==> config.mk <==
export PLATFORM = ihp-sg13g2
export DESIGN_NAME = display_timing
export DESIGN_NICKNAME = d
export VERILOG_FILES = /design/src/rtl/display_timing.sv
export SDC_FILE = /design/constraint.sdc
export NUM_CORES = 1
export LEC_CHECK = 0
export BUFFER_PORTS_ARGS = -buffer_cell sg13g2_buf_4
export CORE_ASPECT_RATIO = 1.25
export CORE_MARGIN = 17
export CORE_UTILIZATION = 60
export DETAILED_ROUTE_END_ITERATION = 7
export PLACE_DENSITY = 0.86
export SLEW_MARGIN = 15
export SYNTH_ARGS = -nofsm -noshare
export SYNTH_HDL_FRONTEND = slang
export SYNTH_SLANG_ARGS = --single-unit
export TNS_END_PERCENT = 30
==> constraint.sdc <==
create_clock -name i_clk -period 3.75 [get_ports i_clk]
set_input_delay 0.75 -clock i_clk [delete_from_list [all_inputs] [get_ports i_clk]]
set_output_delay 0.75 -clock i_clk [all_outputs]
set_load 0.01 [all_outputs]
==> src/rtl/display_timing.sv <==
// display_timing -- raster timing generator for a single pixel clock.
//
// Walks a signed raster position (o_x, o_y) through blanking and active
// regions and decodes sync, data-enable and start-of-line/frame strobes from
// that same position, so every output describes one raster point per clock.
// Blanking positions are negative; the active area starts at (0, 0).
//
// Parameters:
//   H_RES/H_FP/H_SYNC/H_BP  active pixels, front porch, sync width, back porch
//   V_RES/V_FP/V_SYNC/V_BP  same, in lines
//   H_POL/V_POL             active level of o_hsync / o_vsync
//
// Ports:
//   i_clk    pixel clock, all logic on its rising edge
//   i_rst_n  synchronous active-low reset
//   o_hsync  horizontal sync
//   o_vsync  vertical sync
//   o_de     data enable, high in the active area
//   o_frame  one-clock pulse at the first position of each frame
//   o_line   one-clock pulse at the first position of each line
//   o_x/o_y  signed 16-bit raster position
//
// Build option: define DISPLAY_TIMING_OUT_REG_EN to add one extra register
// stage on every output (one more clock of latency, reset values unchanged).
module display_timing #(
  parameter int   H_RES  = 640,
  parameter int   H_FP   = 16,
  parameter int   H_SYNC = 96,
  parameter int   H_BP   = 48,
  parameter int   V_RES  = 480,
  parameter int   V_FP   = 10,
  parameter int   V_SYNC = 2,
  parameter int   V_BP   = 33,
  parameter logic H_POL  = 1'b0,
  parameter logic V_POL  = 1'b0
) (
  input  logic               i_clk,
  input  logic               i_rst_n,
  output logic               o_hsync,
  output logic               o_vsync,
  output logic               o_de,
  output logic               o_frame,
  output logic               o_line,
  output logic signed [15:0] o_x,
  output logic signed [15:0] o_y
);

  localparam logic signed [15:0] H_STA  = 16'(-(H_FP + H_SYNC + H_BP));
  localparam logic signed [15:0] H_END  = 16'(H_RES - 1);
  localparam logic signed [15:0] V_STA  = 16'(-(V_FP + V_SYNC + V_BP));
  localparam logic signed [15:0] V_END  = 16'(V_RES - 1);
  // Sync windows expressed relative to the active origin: the sync pulse
  // ends exactly one back porch before position 0.
  localparam logic signed [15:0] HS_STA = 16'(-(H_SYNC + H_BP));
  localparam logic signed [15:0] HS_END = 16'(-H_BP - 1);
  localparam logic signed [15:0] VS_STA = 16'(-(V_SYNC + V_BP));
  localparam logic signed [15:0] VS_END = 16'(-V_BP - 1);

  logic signed [15:0] x_nxt;
  logic signed [15:0] y_nxt;

  logic signed [15:0] x_p0;
  logic signed [15:0] y_p0;
  logic               vld_p0;
  logic               hs_p0;
  logic               vs_p0;
  logic               de_p0;
  logic               frame_p0;
  logic               line_p0;

  // vld_p0 is low for the first edge after reset so that edge presents the
  // frame origin itself instead of stepping past it.
  always_comb begin
    x_nxt = H_STA;
    y_nxt = V_STA;
    if (vld_p0) begin
      if (x_p0 == H_END) begin
        x_nxt = H_STA;
        y_nxt = (y_p0 == V_END) ? V_STA : y_p0 + 16'sd1;
      end else begin
        x_nxt = x_p0 + 16'sd1;
        y_nxt = y_p0;
      end
    end
  end

  // Stage p0: position and everything decoded from it, registered together.
  always_ff @(posedge i_clk) begin
    if (!i_rst_n) begin
      vld_p0   <= 1'b0;
      x_p0     <= H_STA;
      y_p0     <= V_STA;
      hs_p0    <= ~H_POL;
      vs_p0    <= ~V_POL;
      de_p0    <= 1'b0;
      frame_p0 <= 1'b0;
      line_p0  <= 1'b0;
    end else begin
      vld_p0   <= 1'b1;
      x_p0     <= x_nxt;
      y_p0     <= y_nxt;
      hs_p0    <= ((x_nxt >= HS_STA) && (x_nxt <= HS_END)) ? H_POL : ~H_POL;
      vs_p0    <= ((y_nxt >= VS_STA) && (y_nxt <= VS_END)) ? V_POL : ~V_POL;
      de_p0    <= (x_nxt >= 16'sd0) && (y_nxt >= 16'sd0);
      frame_p0 <= (x_nxt == H_STA) && (y_nxt == V_STA);
      line_p0  <= (x_nxt == H_STA);
    end
  end

`ifdef DISPLAY_TIMING_OUT_REG_EN
  logic signed [15:0] x_p1;
  logic signed [15:0] y_p1;
  logic               hs_p1;
  logic               vs_p1;
  logic               de_p1;
  logic               frame_p1;
  logic               line_p1;

  // Stage p1: plain delay of every p0 output, reset to the same values.
  always_ff @(posedge i_clk) begin
    if (!i_rst_n) begin
      x_p1     <= H_STA;
      y_p1     <= V_STA;
      hs_p1    <= ~H_POL;
      vs_p1    <= ~V_POL;
      de_p1    <= 1'b0;
      frame_p1 <= 1'b0;
      line_p1  <= 1'b0;
    end else begin
      x_p1     <= x_p0;
      y_p1     <= y_p0;
      hs_p1    <= hs_p0;
      vs_p1    <= vs_p0;
      de_p1    <= de_p0;
      frame_p1 <= frame_p0;
      line_p1  <= line_p0;
    end
  end

  assign o_x     = x_p1;
  assign o_y     = y_p1;
  assign o_hsync = hs_p1;
  assign o_vsync = vs_p1;
  assign o_de    = de_p1;
  assign o_frame = frame_p1;
  assign o_line  = line_p1;
`else
  assign o_x     = x_p0;
  assign o_y     = y_p0;
  assign o_hsync = hs_p0;
  assign o_vsync = vs_p0;
  assign o_de    = de_p0;
  assign o_frame = frame_p0;
  assign o_line  = line_p0;
`endif

endmodule

# After elaboration in Yosys (flattened, before gate mapping)
# Cells that the tools add are included.
# word_totals
register_bits,38
latchBits,0
ramBits,0
mem_bits_ro,0
out_inout_bits,37
word_cells,32
mem_count,0
# classes
addsub,2
multipliers,0
n_div,0
n_lt_le_gt_ge,6
eq_ne,4
shift,0
mux,8
n_bitwise,0
n_reduce_logical,4
# op_table
operator,count
$mux 16,5
$add 16x2->16 const B,2
$ge 16x1->1 const B,2
$le 16x7->1 const B,2
$eq 16x10->1 const B,1
$eq 16x11->1 const B,1
$eq 16x7->1 const B,1
$eq 16x9->1 const B,1
$ge 16x7->1 const B,1
$ge 16x9->1 const B,1
$logic_and 1x1->1,4
$mux 1,3

# Longest topological paths before layout
# Gate-level depths: netlist of the first run.
# depth
depth_word,7
mapped_depth,9
depth_no_buf,7

# Worst setup path before layout of the first run
# Ideal clock, no wire load.
# synth_path
path_type,input port to flip-flop
start,input port i_rst_n
end,"register hs_p0, in the netlist o_hsync"
setup_time_ns,0.122
t_arrival_ns,1.478
slack_ns,2.150
cell_stages,6
path_buffers,0
cell_sequence,nand2_1 -> a21oi_1 -> nand2_1 -> a221oi_1 -> a21o_1 -> o21ai_1
# synth_lines
item,line,rtl
"start, declared",38,"input logic i_rst_n,"
"end signal, assigned",93,hs_p0 <= ~H_POL;
"end signal, assigned",102,hs_p0 <= ((x_nxt >= HS_STA) && (x_nxt <= HS_END)) ? H_POL : ~H_POL;
"end, declared",65,logic hs_p0;

# Worst setup path in the final report of the first run
# layout_path
start,"register x_p0[0], in the netlist o_x[0]"
end,"register de_p0, in the netlist o_de"
# layout_via
elab_chain_cells,5
word_cells_on_any_way,9
# layout_rtl
item,line,rtl
"start, declared",62,logic signed [15:0] x_p0;
"start signal, assigned",100,x_p0 <= x_nxt;
$add 16x2->16 or $eq 16x11->1 (tied branches),"81, 77",
$mux 16,77,if (x_p0 == H_END) begin
$mux 16,76,if (vld_p0) begin
$ge 16x1->1,104,de_p0 <= (x_nxt >= 16'sd0) && (y_nxt >= 16'sd0);
$logic_and 1x1->1 (*),104,
"end signal, assigned",104,
"end, declared",67,logic de_p0;
# Mark *: on every way between the ends. The rest lies on a longest branch, timed or not.
# A chain may end at the register's enable or synchronous reset.

==> reports/qor.yml, run 1 <==
worst-path-max-fanout: 8
p_leak_nw: 111
post_route_setup_tns_ps: 0
taps: 0
rsz0062_at_grt: "no"
crit_start: "o_x[0]"
drv.max_cap_violation_count: 0
num-fill-cells: 286
timing_worst_setup_path_type: "reg2reg"
final_period_minus_worst_setup_slack_ps: 1670
antenna_violations_before_repair: 0
postCtsSetupRepairBufs: 0
vdd_drop_max_mv: 1.62
achievable-frequency_ghz: 0.599
layout.nets: 320
grt_util_all_layers: 0.0832
status: "finished clean"
cp_cell_sequence: "nand4_1, nor3_2, nand3_1, nor3_1, xnor2_1, nand2_1, nor2b_1"
crit_arrival_ps: 1770
cts.repair.resized: 0
syn_inst: 231
slew_headroom: 0.872
worstPathRequired_ps: 3850
avgSynthCellArea_um2: 16.5
diodes: 0
drcViolationCount: 0
buffers_from_clock_root_to_sink_at_most: 2
cts_hold_buffers: 0
fp.dieH_um: 123
synth_largest_area_cell: "dfrbpq_1"
avgViaCountPerCell: 5.96
tightest_pin_transition_ps: 321
pwr_density_cell_mw_per_mm2: 149
initial_utilization: 0.622
timing.rr.start: "o_x[0]"
route.antenna.remaining_nets: 0
gr-total-overflow: 0
globalplace.congestion: 0.474
die_width_um: 105
synth.yosys.seq_area_share: 0.488
post-route-period-util: 0.445
cell_family_contributing_the_most_delay_on_the_critical_path: "simple AND/OR/NAND/NOR gates"
ctsHtreeMaxLevel: 3
synthTopCellsByArea: "dfrbpq_1 (49%), nand2_1 (7.8%), xnor2_1 (6.5%)"
route.final.wire_length_um: 7170
clock_skew_ps: 4.26
startpoint_type: "register"
finalHoldViolCount: 0
min-delay-start: "o_x[0]"
cts_inserted_buffers: 9
timing.critical_path.to_type: "register"
cts_tree: "done"
drt_iter0_drc: 191
critical_path_buf_inv_count: 0
area_enclosed_by_the_die_boundary_mm2: 0.0130
report.final.setup_viol: 0
rows: 23
coreArea_mm2: 0.00613
port_buffers: 38
dp_hpwl_um: 5580
worstSkewPairLatency_ps: 220
ff2ff_setup_slack_ps: 2080
routed_wire_per_std_cell_um: 22.5
pin_count_of_the_biggest_net_entering_global_routing: 9
cpMaxStageDelayCell: "nor3_2"
smallest_hold_slack_ps: 349
global_route_wire_length_before_repair_um: 11800
drv_fanout: 0
synth_cell_area_mm2: 0.00381
post-synth-top-area-fraction: 0.488
post-layout-total-power_mw: 0.707
top_level_ports: 39
synth-warning-count: 1
cts.reportedPaths.clkPinSlew_ps: 40
detailedRoute.firstPassIterationCount: 4
hold_path.class: "reg2reg"
critical-path-max-stage-delay_ps: 340
ys_ff_latch: 38
drive_above_1_share: 0.173
area.growth.synth_to_final_pct: 24.7
grt_pass1_vias: 1810
vias: 1895
clock_sink_count: 38
finalMaxSlewViolations: 0
synth.distinct_cells: 34
core_utilization_of_the_finished_layout: 0.776
cts-root-buf: "buf_4"
[area by class of cell]
cell class                      instances  area, µm²  area share
Inverter                                9       49.0      0.0103
Tie cell                               38        276      0.0580
Timing Repair Buffer                   44        595       0.125
Multi-Input combinational cell        178       1830       0.386
Clock buffer                            9        131      0.0275
Sequential cell                        38       1860       0.391
Clock inverter                          2       10.9     0.00229
[cell usage in the layout (no fill, tap or decap), types with 6 or more instances in the layout]
cell | synthesis | layout
buf_4 | 1 | 47
nand2_1 | 41 | 41
dfrbpq_1 | 38 | 38
tiehi | 1 | 38
xnor2_1 | 17 | 17
nor2_1 | 16 | 16
nand4_1 | 14 | 14
inv_1 | 9 | 11
nand3_1 | 10 | 10
xor2_1 | 9 | 9
o21ai_1 | 8 | 8
a21o_1 | 7 | 7
and2_1 | 6 | 6
nor4_1 | 6 | 6
a21oi_1 | 6 | 6
buf_1 | 2 | 6
[registers in the layout (all words and copies together), names as in the netlist]
register,count
o_y,16
o_x,16
o_hsync,1
o_frame,1
o_line,1
vld_p0,1
o_vsync,1
o_de,1
[worst reg2reg max path, stage by stage, from the launching register on]
cell	delay [ps]
dfrbpq_1	250
nand4_1	330
nor3_2	340
nand3_1	210
nor3_1	150
xnor2_1	120
nand2_1	100
nor2b_1	60
[cell families (layout without fill, tap and decap cells)]
| group | Yosys count | count (layout) | synth area share |
|---|---|---|---|
| xor gates and xnor gates | 26 | 26 | 0.0990 |
| AOI/OAI and AO/OA | 25 | 25 | 0.0709 |
| buffers and inverters | 14 | 64 | 0.0290 |
| muxes | 1 | 1 | 0.00476 |
| and+or+nand+nor | 126 | 126 | 0.306 |
| DFF | 38 | 38 | 0.488 |
| other | 1 | 38 | 0.00190 |
[routing by layer]
| layer | GRT usage | wire length [µm] | vias to the layer above |
|---|---|---|---|
| Metal4 | 0.00108 | 355 | 3 |
| Metal3 | 0.113 | 2730 | 75 |
| Metal5 | 0 | 8 | - |
| Metal1 | - | - | 966 |
| Metal2 | 0.231 | 4070 | 851 |
[cell usage after synthesis (all sizes together)]
master / count
nor4: 8
buf: 5
nor3: 7
nor2: 18
nand2: 41
a22oi: 1
a21oi: 7
or3: 2
and4: 4
and3: 3
inv: 9
xor2: 9
nand4: 14
a221oi: 2
nand3: 10
nand3b: 2
tiehi: 1
a21o: 7
xnor2: 17
mux2: 1
or2: 2
o21ai: 8
nor2b: 4
dfrbpq: 38
nand2b: 5
and2: 6
[worst paths after layout]
check            to  cells after the start
min reg2reg  o_x[0]                      1
max            o_de                      7
max reg2reg    o_de                      7
min          o_x[0]                      1
[through the flow]
stage | instance area [µm²] | instances | setup WS, ps
global placement | 4620 | 307 | 2080
detailed placement | 4620 | 307 | 2050
CTS | 4760 | 318 | 2090
global route | 4760 | 318 | 1950
finish | 4760 | 318 | 2080
floorplan | 4080 | 268 | 2150
[power breakdown]
part | switching [mW] | internal, mW
Sequential | 0.00158 | 0.511
Clock | 0.0889 | 0.0894
Combinational | 0.0114 | 0.00487
(Power assumes the default switching activity.)
==> run 2: changes to the inputs <==
ABC_AREA = 1   (was unset)
CORE_UTILIZATION = 56   (was 60)
PLACE_DENSITY = 0.81   (was 0.86)
clock period = 1.65 ns   (was 3.75 ns; I/O delays follow)
==> reports/qor.yml, run 2 <==
post-layout-total-power_mw: 1.68  # +140%
finalMaxSlewViolations: 0  # unchanged
clock_sink_count: 38  # unchanged
clock_skew_ps: 5.47  # +1.21 ps
avgSynthCellArea_um2: 13.9  # -16%
ys_top_cells_by_count: "nand2_1 (64), dfrbpq_1 (38), nor2_1 (38), inv_1 (36), nand3_1 (17)"
final_period_minus_worst_setup_slack_ps: 2000  # +329 ps
cp_cell_sequence: "nand2_2, nor3_2, nand4_1, buf_1, nor3_2, nand4_1, nor2_2, nand4_1, nor2_1, nand3_1, nor2_1, nand3_1, nand2_1, nor2b_2, buf_1, nor3_2"
drv_fanout: 0  # unchanged
drcViolationCount: 0  # unchanged
cell_family_contributing_the_most_delay_on_the_critical_path: "simple AND/OR/NAND/NOR gates"
cpMaxStageDelayCell: "dfrbpq_2"
coreArea_mm2: 0.00634  # +3.4%
crit_arrival_ps: 2110  # +340 ps
area_enclosed_by_the_die_boundary_mm2: 0.0136  # +4.7%
slew_headroom: 0.914  # +0.0418
detailedRoute.firstPassIterationCount: 4  # unchanged
initial_utilization: 0.599  # -0.0225
cts.reportedPaths.clkPinSlew_ps: 40  # about the same
mostFrequentLayoutCells: "buf_1 (95), nand2_1 (50), buf_4 (48), tiehi (38), inv_1 (37)"
fp.dieH_um: 126  # +2.4%
gr-total-overflow: 0  # unchanged
route.antenna.remaining_nets: 0  # unchanged
pwr_density_cell_mw_per_mm2: 296  # +99%
drv.max_cap_violation_count: 0  # unchanged
rows: 23  # unchanged
post-synth-top-area-fraction: 0.490  # +0.00163
worstSkewPairLatency_ps: 230  # about the same
rsz0062_at_grt: "yes"
post-route-period-util: 1.21  # +0.766
layout_setup_ws_ps: -348  # -2430 ps
diodes: 0  # unchanged
port_buffers: 38  # unchanged
core_utilization_of_the_finished_layout: 0.896  # +0.121
r2r.worst_path.cells: 16  # +9
ys_ff_latch: 38  # unchanged
antenna_violations_before_repair: 0  # unchanged
hold-path-endpoint: "vld_p0"
synthTopCellsByArea: "dfrbpq_1 (49%), nand2_1 (12%), nor2_1 (7.3%)"
worstPathRequired_ps: 1760  # -2090 ps
globalplace.congestion: 0.477  # +0.72%
dp_hpwl_um: 6450  # +16%
synth-warning-count: 1  # unchanged
tightest_pin_transition_ps: 216  # -105 ps
hold_path_depth: 1  # unchanged
cts-root-buf: "buf_4"
cts_inserted_buffers: 9  # unchanged
achievable-frequency_ghz: 0.500  # -16%
grt_pass1_vias: 2237  # +24%
synth.distinct_cells: 24  # -29%
area.growth.synth_to_final_pct: 49.5
die_width_um: 108  # +2.3%
timing.rr.start: "o_x[1]"
synth.most_common_cell: "nand2_1"
avgViaCountPerCell: 5.18  # -13%
syn_inst: 273  # +18%
taps: 0  # unchanged
layout.nets: 456  # +43%
startpoint_type: "register"
placed_area_mm2: 0.00524  # +14%
post_route_design_area_mm2: 0.00568  # +19%
route.final.wire_length_um: 9130  # +27%
vdd_drop_max_mv: 2.39  # +48%
pin_count_of_the_biggest_net_entering_global_routing: 9  # unchanged
timing.critical_path.to_type: "register"
critical-path-max-stage-delay_ps: 190  # -150 ps
buffers_from_clock_root_to_sink_at_most: 2  # unchanged
routed_wire_per_std_cell_um: 19.9  # -12%
violations_in_the_final_reports: "setup timing"
min-delay-start: "i_rst_n"
hold_path.class: "in2reg"
timing_worst_setup_path_type: "reg2reg"
status: "finished, violations left"
cts_hold_buffers: 0  # unchanged
top_level_ports: 39  # unchanged
global_route_wire_length_before_repair_um: 13300  # +13%
crit_start: "o_x[1]"
drive_above_1_share: 0.229  # +0.0558
synth.yosys.seq_area_share: 0.490  # +0.00163
synth_cell_area_mm2: 0.00380  # -0.33%
cts_tree: "done"
synth_largest_area_cell: "dfrbpq_1"
ff2ff_setup_slack_ps: -350  # -2430 ps
yosys_most_used_dff: "dfrbpq_1"
worstReg2RegEnd: "o_frame"
critical_path_buf_inv_count: 2  # +2
vias: 2379  # +26%
p_leak_nw: 84.3  # -24%
worst-path-max-fanout: 6  # -2
grt_util_all_layers: 0.0896  # +0.00643
placement.setup.worst_slack_ps: -225  # -2270 ps
layout_commonest_cell: "buf_1"
report.final.setup_viol: 12  # +12
drt_iter0_drc: 302  # +58%
finalHoldViolCount: 0  # unchanged
ctsHtreeMaxLevel: 3  # unchanged
run 2: timing repair:
item	CTS	global route
pin swaps	9	20
setup buffers	6	6
resized for setup	13	35
setup endpoints to repair	12	24
run 2: cells by family after synthesis:
family	synth area share
compound gates	0.0368
xor+xnor	0.0496
buf+inv	0.0649
flops	0.490
other cells	0.00191
simple gates	0.357
run 2: how the worst max path moves through the flow:
stage / end / cells after the start
6_report: o_frame / 16
5_1_grt: o_vsync / 17
4_1_cts: o_frame / 16
3_5_place_dp: o_frame / 15
3_3_place_gp: o_frame / 15
2_1_floorplan: o_frame / 17
run 2: stage by stage:
step                      TNS [ps]  hold slack [ps]  instances
after global placement       -1010              343        433
after global routing         -4780              185        459
final                        -2120              211        459
after detailed placement     -1360              350        433
after CTS                    -1080              200        455
after floorplan              -1310              270        310
run 2: per-layer routing:
layer	routed length, µm	GRT usage	share of wire
Metal5	0	0	0
Metal4	723	0.00621	0.079
Metal3	3310	0.121	0.36
Metal2	5090	0.244	0.56
run 2: cell type report:
| class | count | area, µm² |
|---|---|---|
| fill | 216 | 659 |
| clock buffer | 14 | 167 |
| tie | 38 | 276 |
| inverter | 37 | 209 |
| sequential | 38 | 1870 |
| multi-input combinational | 192 | 1840 |
| clock inverter | 2 | 10.9 |
| timing repair buffer | 138 | 1320 |
run 2: power breakdown:
group / switching [mW] / internal, mW
registers: 0.00285 / 1.16
clock network: 0.226 / 0.237
logic: 0.0386 / 0.0175
==> run 3: changes to the inputs <==
REMOVE_ABC_BUFFERS = 1   (was unset)
==> reports/qor.yml, run 3 (synthesis gave the netlist of run 2 again) <==
cts-root-buf: "buf_4"
cell_family_contributing_the_most_delay_on_the_critical_path: "simple AND/OR/NAND/NOR gates"
worst-path-max-fanout: 8  # +2
grt_pass1_vias: 2260  # +1.0%
final_period_minus_worst_setup_slack_ps: 2260  # +263 ps
coreArea_mm2: 0.00634  # unchanged
path_common_cell: "nor3_2"
rows: 23  # unchanged
finalMaxSlewViolations: 0  # unchanged
drv.max_cap_violation_count: 0  # unchanged
fp.dieH_um: 126  # unchanged
timing.critical_path.to_type: "register"
diodes: 0  # unchanged
critical_path_buf_inv_count: 2  # unchanged
route.final.wire_length_um: 11400  # +25%
crit_arrival_ps: 2360  # +250 ps
detailroute.wirelength.metal3_um: 3630  # +9.6%
cts_hold_buffers: 0  # unchanged
clock_skew_ps: 8.55  # +3.08 ps
avgViaCountPerCell: 5.77  # +11%
critical-path-max-stage-delay_ps: 210  # +20 ps
worstSkewPairLatency_ps: 230  # about the same
layout_commonest_cell: "buf_1"
violations_in_the_final_reports: "setup timing"
mostFrequentLayoutCells: "buf_1 (117), nand2_1 (50), buf_4 (48), tiehi (38), dfrbpq_1 (36)"
antenna_violations_before_repair: 0  # unchanged
layout.nets: 484  # +6.1%
rsz0062_at_grt: "yes"
layout_setup_ws_ps: -611  # -263 ps
cts_inserted_buffers: 9  # unchanged
global_route_wire_length_before_repair_um: 14100  # +6.3%
metal4_length_um: 2000  # +180%
initial_utilization: 0.599  # unchanged
timing_worst_setup_path_type: "reg2reg"
startpoint_type: "register"
route.antenna.remaining_nets: 0  # unchanged
vdd_drop_max_mv: 3.04  # +27%
area_enclosed_by_the_die_boundary_mm2: 0.0136  # unchanged
hold_path.class: "in2reg"
tightest_pin_transition_ps: 212  # -4.33 ps
gr-total-overflow: 0  # unchanged
cts_tree: "done"
vias: 2783  # +17%
clock_sink_count: 38  # unchanged
fin_cells: 482  # +5.0%
drv_fanout: 0  # unchanged
drt_iter0_drc: 321  # +6.3%
num-fill-cells: 168  # -22%
cp_cell_sequence: "nand2_2, nor3_2, nand4_1, buf_2, nor3_2, nand4_1, nor2_2, nand3_1, nand2_2, inv_2, nand2_1, nand2b_1, nor3_1, nor2b_1, nand2_1, nor3_2"
drcViolationCount: 0  # unchanged
p_leak_nw: 81.0  # -3.9%
pin_count_of_the_biggest_net_entering_global_routing: 9  # unchanged
post-route-period-util: 1.37  # +0.160
worstPathRequired_ps: 1750  # about the same
globalplace.congestion: 0.477  # -0.15%
area.growth.synth_to_final_pct: 54.5
crit_start: "o_x[1]"
die_width_um: 108  # unchanged
finalHoldViolCount: 0  # unchanged
dp_hpwl_um: 6900  # +7.1%
taps: 0  # unchanged
buffers_from_clock_root_to_sink_at_most: 2  # unchanged
grt_util_all_layers: 0.0970  # +0.00739
status: "finished, violations left"
ctsHtreeMaxLevel: 3  # unchanged
achievable-frequency_ghz: 0.442  # -12%
port_buffers: 38  # unchanged
pwr_density_cell_mw_per_mm2: 281  # -5.3%
min-delay-start: "i_rst_n"
route.layer.metal2.wl_um: 5780  # +14%
cpMaxStageDelayCell: "dfrbpq_2"
drive_above_1_share: 0.230  # +0.00153
timing.rr.start: "o_x[1]"
cts.reportedPaths.clkPinSlew_ps: 50  # about the same
total_placed_cells_including_tap_cells: 433  # unchanged
ff2ff_setup_slack_ps: -610  # -260 ps
detailedRoute.firstPassIterationCount: 4  # unchanged
report.final.setup_viol: 28  # +16
routed_wire_per_std_cell_um: 23.7  # +19%
top_level_ports: 39  # unchanged
slew_headroom: 0.915  # +0.00173
post-layout-total-power_mw: 1.65  # -2.2%
## run 3: cell types whose count changed in the layout (fill, tap and decap cells not counted), moves of 3 or more
cell    before  now
nor2_2      10   16
nor2_1      29   23
buf_1       95  117
inv_2        1    4
## run 3: power by group
part | switching [mW] | internal [mW]
combinational | 0.0452 | 0.0194
sequential | 0.00325 | 1.16
clock | 0.214 | 0.204
total | 0.263 | 1.38
## run 3: worst reg2reg max path: stages (launching register included)
cell and delay, ps:
dfrbpq_2 210, nand2_2 70, nor3_2 120, nand4_1 180
buf_2 140, nor3_2 120, nand4_1 210, nor2_2 190
nand3_1 160, nand2_2 90, inv_2 90, nand2_1 60
nand2b_1 80, nor3_1 130, nor2b_1 130, nand2_1 80
nor3_2 80
## run 3: area by class of cell
cell class / instances / area (µm²) / area share
tie: 38 / 276 / 0.0470
timing repair buffer: 166 / 1520 / 0.259
multi-input combinational: 192 / 1860 / 0.317
clock buffer: 9 / 131 / 0.0222
clock inverter: 2 / 10.9 / 0.00185
sequential: 38 / 1870 / 0.318
inverter: 37 / 209 / 0.0355
## run 3: routing by layer
| layer | GRT usage | share of wire | vias up |
|---|---|---|---|
| Metal5 | 0 | 0.0015 | - |
| Metal4 | 0.0114 | 0.17 | 7 |
| Metal1 | - | - | 1275 |
| Metal3 | 0.118 | 0.32 | 234 |
| Metal2 | 0.276 | 0.51 | 1267 |
## run 3: path summary, 6_finish.rpt
path         endpoint  cells after the start
max           o_frame                     16
max reg2reg   o_frame                     16
min reg2reg    o_x[3]                      3
min           o_x[12]                      2
## run 3: timing repair
item,4_1_cts,5_1_grt
pin swaps,8,15
setup buffers,8,32
gates resized for setup,18,37
endpoints found under the setup margin,19,25
## run 3: stage by stage
stage / utilization / setup slack, ps / setup TNS [ps] / instance area [µm²] / hold WS (ps)
final: 0.926 / -611 / -8860 / 5870 / 292
after global routing: 0.926 / -751 / -12110 / 5870 / 263
after CTS: 0.868 / -289 / -1740 / 5510 / 277
after detailed placement: 0.826 / -347 / -2320 / 5240 / 381
after global placement: 0.826 / -304 / -1660 / 5240 / 349
after floorplan: - / -290 / -1550 / 4030 / 300
